## config.mk

```make
export PLATFORM = ihp-sg13g2
export DESIGN_NAME = uart_avl_bridge
export DESIGN_NICKNAME = d
export VERILOG_FILES = /design/src/rtl/uart_avl_bridge_pkg.sv /design/src/rtl/uart_avl_bridge.sv
export SDC_FILE = /design/constraint.sdc
export NUM_CORES = 1
export LEC_CHECK = 0
export ABC_AREA = 1
export BUFFER_PORTS_ARGS = -buffer_cell sg13g2_buf_4
export CAP_MARGIN = 20
export CORE_MARGIN = 24
export CORE_UTILIZATION = 35
export CTS_BUF_LIST = sg13g2_buf_4
export CTS_CLUSTER_SIZE = 7
export DETAILED_ROUTE_END_ITERATION = 7
export PLACE_DENSITY = 0.51
export SLEW_MARGIN = 5
export SYNTH_ARGS = -nofsm -noshare
export SYNTH_HDL_FRONTEND = slang
export SYNTH_SLANG_ARGS = --single-unit
```

## constraint.sdc

```tcl
create_clock -name clk -period 1.55 [get_ports clk]
set_input_delay 0.31 -clock clk [delete_from_list [all_inputs] [get_ports clk]]
set_output_delay 0.31 -clock clk [all_outputs]
set_load 0.1 [all_outputs]
```

## src/rtl/uart_avl_bridge_pkg.sv

```systemverilog
// Shared types and constants for the UART-to-Avalon debug command bridge.
package uart_avl_bridge_pkg;

  localparam int unsigned ADDR_W      = 8;
  localparam int unsigned DATA_W      = 32;
  localparam int unsigned BE_W        = DATA_W / 8;
  localparam int unsigned REPLY_BYTES = 5;

  // Reply status bytes
  localparam logic [7:0] ACK_OK  = 8'h4B;
  localparam logic [7:0] ACK_ERR = 8'h45;
  localparam logic [7:0] ACK_UNK = 8'h3F;

  // Default opcodes
  localparam logic [7:0] DEF_CMD_WRITE = 8'h57;
  localparam logic [7:0] DEF_CMD_READ  = 8'h52;

  typedef enum logic [2:0] {
    ST_IDLE,
    ST_GET_ADDR,
    ST_GET_DATA,
    ST_BUS_RD,
    ST_BUS_WR,
    ST_SEND
  } state_t;

  // Map an Avalon response code onto the reply status byte
  function automatic logic [7:0] status_byte(input logic [1:0] resp);
    return (resp == 2'b00) ? ACK_OK : ACK_ERR;
  endfunction

endpackage

```

## src/rtl/uart_avl_bridge.sv

```systemverilog
// Parses read/write commands from the uart rx stream, runs one Avalon-MM
// transaction per command and streams the reply bytes back to the uart tx.
module uart_avl_bridge
  import uart_avl_bridge_pkg::*;
#(
  parameter int unsigned TIMEOUT_CYCLES = 1000000,
  parameter logic [7:0]  CMD_WRITE      = DEF_CMD_WRITE,
  parameter logic [7:0]  CMD_READ       = DEF_CMD_READ
) (
  input  logic              clk,
  input  logic              rst_n,
  input  logic [7:0]        s_axis_tdata,
  input  logic              s_axis_tvalid,
  output logic              s_axis_tready,
  output logic [7:0]        m_axis_tdata,
  output logic              m_axis_tvalid,
  input  logic              m_axis_tready,
  output logic [ADDR_W-1:0] avm_address,
  output logic              avm_read,
  output logic              avm_write,
  output logic [DATA_W-1:0] avm_writedata,
  output logic [BE_W-1:0]   avm_byteenable,
  input  logic [DATA_W-1:0] avm_readdata,
  input  logic [1:0]        avm_response,
  input  logic              avm_waitrequest,
  output logic              busy,
  output logic              timeout_err
);

  localparam int unsigned TMR_W = $clog2(TIMEOUT_CYCLES + 1);
  localparam logic [TMR_W-1:0] TMR_LAST = TMR_W'(TIMEOUT_CYCLES - 1);

  state_t            state_q, state_d;
  logic              is_rd_q, is_rd_d;
  logic [1:0]        cnt_q, cnt_d;
  logic [2:0]        idx_q, idx_d;
  logic [2:0]        len_q, len_d;
  logic [TMR_W-1:0]  timer_q, timer_d;
  logic [7:0]        rply_q [REPLY_BYTES];
  logic [7:0]        rply_d [REPLY_BYTES];

  logic [ADDR_W-1:0] avm_address_d;
  logic              avm_read_d, avm_write_d;
  logic [DATA_W-1:0] avm_writedata_d;
  logic [BE_W-1:0]   avm_byteenable_d;
  logic [7:0]        m_axis_tdata_d;
  logic              m_axis_tvalid_d;
  logic              timeout_err_d;
  logic              accept_c;

  // Rx stream is open only while collecting a command; held low during reset
  assign s_axis_tready = rst_n && (state_q == ST_IDLE || state_q == ST_GET_ADDR ||
                                   state_q == ST_GET_DATA);
  assign accept_c      = s_axis_tvalid && s_axis_tready;
  assign busy          = (state_q != ST_IDLE);

  // Next-state, command capture, bus request and reply sequencing
  always_comb begin
    state_d          = state_q;
    is_rd_d          = is_rd_q;
    cnt_d            = cnt_q;
    idx_d            = idx_q;
    len_d            = len_q;
    timer_d          = timer_q;
    rply_d           = rply_q;
    avm_address_d    = avm_address;
    avm_read_d       = avm_read;
    avm_write_d      = avm_write;
    avm_writedata_d  = avm_writedata;
    avm_byteenable_d = avm_byteenable;
    m_axis_tdata_d   = m_axis_tdata;
    m_axis_tvalid_d  = m_axis_tvalid;
    timeout_err_d    = 1'b0;

    unique case (state_q)
      ST_IDLE: begin
        if (accept_c) begin
          timer_d = '0;
          if (s_axis_tdata == CMD_WRITE || s_axis_tdata == CMD_READ) begin
            is_rd_d = (s_axis_tdata == CMD_READ);
            state_d = ST_GET_ADDR;
          end else begin
            rply_d[0]       = ACK_UNK;
            len_d           = 3'd1;
            idx_d           = 3'd0;
            m_axis_tdata_d  = ACK_UNK;
            m_axis_tvalid_d = 1'b1;
            state_d         = ST_SEND;
          end
        end
      end

      ST_GET_ADDR: begin
        if (accept_c) begin
          timer_d       = '0;
          avm_address_d = s_axis_tdata;
          if (is_rd_q) begin
            avm_read_d       = 1'b1;
            avm_byteenable_d = '1;
            state_d          = ST_BUS_RD;
          end else begin
            cnt_d   = 2'd0;
            state_d = ST_GET_DATA;
          end
        end else if (timer_q == TMR_LAST) begin
          timer_d       = '0;
          timeout_err_d = 1'b1;
          state_d       = ST_IDLE;
        end else begin
          timer_d = timer_q + TMR_W'(1);
        end
      end

      ST_GET_DATA: begin
        if (accept_c) begin
          timer_d                             = '0;
          avm_writedata_d[{cnt_q, 3'b000} +: 8] = s_axis_tdata;
          cnt_d                               = cnt_q + 2'd1;
          if (cnt_q == 2'd3) begin
            avm_write_d      = 1'b1;
            avm_byteenable_d = '1;
            state_d          = ST_BUS_WR;
          end
        end else if (timer_q == TMR_LAST) begin
          timer_d       = '0;
          cnt_d         = 2'd0;
          timeout_err_d = 1'b1;
          state_d       = ST_IDLE;
        end else begin
          timer_d = timer_q + TMR_W'(1);
        end
      end

      ST_BUS_RD: begin
        if (!avm_waitrequest) begin
          avm_read_d       = 1'b0;
          avm_byteenable_d = '0;
          rply_d[0]        = status_byte(avm_response);
          rply_d[1]        = avm_readdata[7:0];
          rply_d[2]        = avm_readdata[15:8];
          rply_d[3]        = avm_readdata[23:16];
          rply_d[4]        = avm_readdata[31:24];
          len_d            = 3'd5;
          idx_d            = 3'd0;
          m_axis_tdata_d   = status_byte(avm_response);
          m_axis_tvalid_d  = 1'b1;
          state_d          = ST_SEND;
        end
      end

      ST_BUS_WR: begin
        if (!avm_waitrequest) begin
          avm_write_d      = 1'b0;
          avm_byteenable_d = '0;
          rply_d[0]        = status_byte(avm_response);
          len_d            = 3'd1;
          idx_d            = 3'd0;
          m_axis_tdata_d   = status_byte(avm_response);
          m_axis_tvalid_d  = 1'b1;
          state_d          = ST_SEND;
        end
      end

      ST_SEND: begin
        if (m_axis_tready) begin
          if (idx_q == len_q - 3'd1) begin
            idx_d           = 3'd0;
            m_axis_tdata_d  = 8'h00;
            m_axis_tvalid_d = 1'b0;
            state_d         = ST_IDLE;
          end else begin
            idx_d          = idx_q + 3'd1;
            m_axis_tdata_d = rply_q[idx_d];
          end
        end
      end

      default: state_d = ST_IDLE;
    endcase
  end

  // State, datapath and registered outputs
  always_ff @(posedge clk or negedge rst_n) begin
    if (!rst_n) begin
      state_q        <= ST_IDLE;
      is_rd_q        <= 1'b0;
      cnt_q          <= 2'd0;
      idx_q          <= 3'd0;
      len_q          <= 3'd0;
      timer_q        <= '0;
      for (int i = 0; i < int'(REPLY_BYTES); i++) rply_q[i] <= 8'h00;
      avm_address    <= '0;
      avm_read       <= 1'b0;
      avm_write      <= 1'b0;
      avm_writedata  <= '0;
      avm_byteenable <= '0;
      m_axis_tdata   <= 8'h00;
      m_axis_tvalid  <= 1'b0;
      timeout_err    <= 1'b0;
    end else begin
      state_q        <= state_d;
      is_rd_q        <= is_rd_d;
      cnt_q          <= cnt_d;
      idx_q          <= idx_d;
      len_q          <= len_d;
      timer_q        <= timer_d;
      rply_q         <= rply_d;
      avm_address    <= avm_address_d;
      avm_read       <= avm_read_d;
      avm_write      <= avm_write_d;
      avm_writedata  <= avm_writedata_d;
      avm_byteenable <= avm_byteenable_d;
      m_axis_tdata   <= m_axis_tdata_d;
      m_axis_tvalid  <= m_axis_tvalid_d;
      timeout_err    <= timeout_err_d;
    end
  end

endmodule

```

==> qor.yml <==
global_route:
  grt_max_degree: 17
  antenna_found_initial: 0
  grt_pass1_vias: 5011
  overflow: 0
  grt_pass1_wl_mm: 34.88
  track_usage_pct: 6.540
sta:
  worst_pin_slew_ns: 0.2556
  skew_ns: 0.01226
  fin_ws_ns: 0.1259
  maxSlewHeadroom_pct: 89.81
  maxSlewViolCount: 0
  final-hold-violation-count: 0
  max_freq_ghz: 0.7022
  period_minus_slack_ns: 1.424
  drv_fanout: 1
  hold_ws_ns: 0.1181
  finalCritPeriodShare_pct: 91.88
  finalSetupViolCount: 0
setup_path:
  crit_required_ns: 1.24
  critPathMaxStageDelay_ns: 0.24
  worstPathCellList: "nor3_2, inv_2, buf_1, buf_4"
  cp_slowest_cell: "dfrbpq_1"
  cp-startpoint: "state_q[0]$_DFFE_PN0P_"
  critical_path.top_delay_family: "buffers and inverters"
  rrSetupSlack_ns: 0.14
  reg2regPathDepth: 13
  worstSetupPathType: "flop to output pin"
  cp_max_fo: 6
  crit_arrival_ns: 1.11
  reg2reg_from: "state_q[2]$_DFFE_PN0P_"
  worst_r2r_endpoint: "m_axis_tdata[5]$_DFFE_PN0P_"
  cp-end-kind: "output pin"
  cp_num_buf_inv: 3
  worst_setup_path_start_kind: "flop"
synthesis:
  postSynthAreaPerCell_sq_um: 17.77
  yosysSeqAreaShare_pct: 58.72
  postSynthCellCount: 568
  synth_nets: 615
  yosys_warnings: 1
  ys_ff_latch: 121
  synth_area_sq_um: 10100
  synthDistinctLibCells: 29
clocking:
  clk_latency_ns: 0.39
  cts_sinks: 121
  h-tree-depth: 5
  cts_buffers: 49
  cts_root_buffer: "buf_4"
  cts_tree: "built"
  clkTransAtPathRegs_ns: 0.04
  clk_path_buf_depth: 3
floorplan:
  io_pins: 105
  die_x_um: 217.8
  rows: 44
  nWellTaps: 0
  die_h_um: 217.8
  die_area_sq_um: 47450
  coreArea_sq_um: 28180
  start_util_pct: 35.82
placed_design:
  place_hpwl_mm: 18.19
  placedCellCount: 715
  place_area_sq_um: 11920
  io_buffer_count: 104
  pre_cts_slack_ns: 0.07972
  finalWeightedCongestion: 0.5514
final_layout:
  insertedDiodeCount: 0
  instances_no_fill: 773
  layout_common_cells: "buf_4, dfrbpq_1, nand2_1"
  drive_gt1_share_pct: 28.33
  fillers: 1671
  syn2layout_area_growth_pct: 25.79
  final_common_cell: "buf_4"
  final_cell_area_sq_um: 12700
  nets: 815
min_path:
  whs_path_depth: 2
  hold_class: "input port to flop"
  min_to: "rply_q[16]$_DFFE_PN0P_"
  hp-start: "avm_readdata[8]"
pwr:
  power_uw: 13200
  switching_share_pct: 34.97
  p_int_uw: 8582
  pwr_density_cell_nw_per_um2: 1039
  ir_drop_v: 0.01941
  power.switching_uw: 4616
  p_seq_share_pct: 47.6
  p_clk_share_pct: 15.3
  p_comb_share_pct: 37.1
  power_leakage_uw: 1.046
routing:
  antenna_left: 0
  routed_wirelength_mm: 22.77
  drtPass1Iterations: 5
  drtIter0Drc: 170
  wl_per_cell_um: 29.45
  drt-vias-per-instance: 5.881
  num_vias: 4546
  post-route-drc-count: 0
run_status:
  outcome: "finished, violations left"
  violations: "max-fanout violations"
flow_run:
  max_cap_violations: 0
final cells by class:
type	count	area [sq um]	area share, %
inverters	63	372.0	2.929
clock buffers	49	711.2	5.601
multi-input cells	361	3589	28.26
clock inverters	7	38.10	0.3000
repair buffers	172	2061	16.23
flip-flops and latches	121	5928	46.68
layer usage:
| metal | track usage [%] | vias to the layer above | routed length (um) |
|---|---|---|---|
| Metal4 | 0.1844 | 2 | 369 |
| Metal2 | 14.85 | 2095 | 11390 |
| Metal1 | - | 2402 | - |
| Metal5 | 0 | - | 7 |
| Metal3 | 11.46 | 47 | 11000 |
sequential cells by signal (all words and copies together) (netlist names), 2 cells and up:
register,count
idx_q,3
timer_q,20
state_q,3
m_axis_tdata,8
rply_q,37
cnt_q,2
avm_writedata,32
len_q,2
avm_address,8
power groups by stage:
| stage | Sequential, uW | Combinational [uW] | Clock (uW) |
|---|---|---|---|
| after floorplan | 7530 | 2160 | 0 |
| final | 6280 | 4900 | 2020 |
| after CTS | 6300 | 4910 | 2060 |
| after global placement | 6320 | 4840 | 0 |
| after detailed placement | 6340 | 4900 | 0 |
| after global routing | 6380 | 5260 | 2220 |
through the flow:
stage | utilization, % | setup TNS [ns]
3_3_place_gp | 42.29 | 0
6_report | 45.06 | 0
2_1_floorplan | - | -2.499
4_1_cts | 44.95 | 0
3_5_place_dp | 42.29 | 0
5_1_grt | 45.06 | -0.001347
cells in the mapped netlist, drive strengths merged:
master  number  share of area, %
nand2       87               6.5
a21o         5              0.63
nand2b       4              0.36
xnor2        3              0.43
inv         63               3.7
nor2b        6              0.61
mux2        34               6.1
nor3        17               1.7
nor2        65               5.1
a22oi       16               1.7
a21oi       42               3.9
a221oi       1              0.14
o21ai       46               4.1
nand4       10               1.1
nand3       23               2.1
nor4         2              0.22
buf         23               2.9
dfrbpq     121                59
kinds of logic after synthesis:
family / Yosys count / synth area share, %
buf+inv: 86 / 6.524
xor+xnor: 3 / 0.4314
mux: 34 / 6.111
flops: 121 / 58.72
simple gates: 214 / 17.65
compound gates: 110 / 10.56
worst max path at each step:
stage | endpoint | slack (ns) | cells after the start
global placement | m_axis_tdata[3]$_DFFE_PN0P_ | 0.1 | 11
global route | m_axis_tdata[1]$_DFFE_PN0P_ | -0.001 | 13
finish | busy | 0.13 | 4
detailed placement | m_axis_tdata[3]$_DFFE_PN0P_ | 0.08 | 11
CTS | busy | 0.05 | 4
floorplan | avm_writedata[19]$_DFFE_PN0P_ | -0.12 | 14
what timing repair did:
item / 4_1_cts / 5_1_grt
endpoints found under the setup margin: 0 / 4
resized for setup: 0 / 2
hold buffers: 0 / 0
setup buffers: 0 / 2
(Power assumes the default switching activity.)
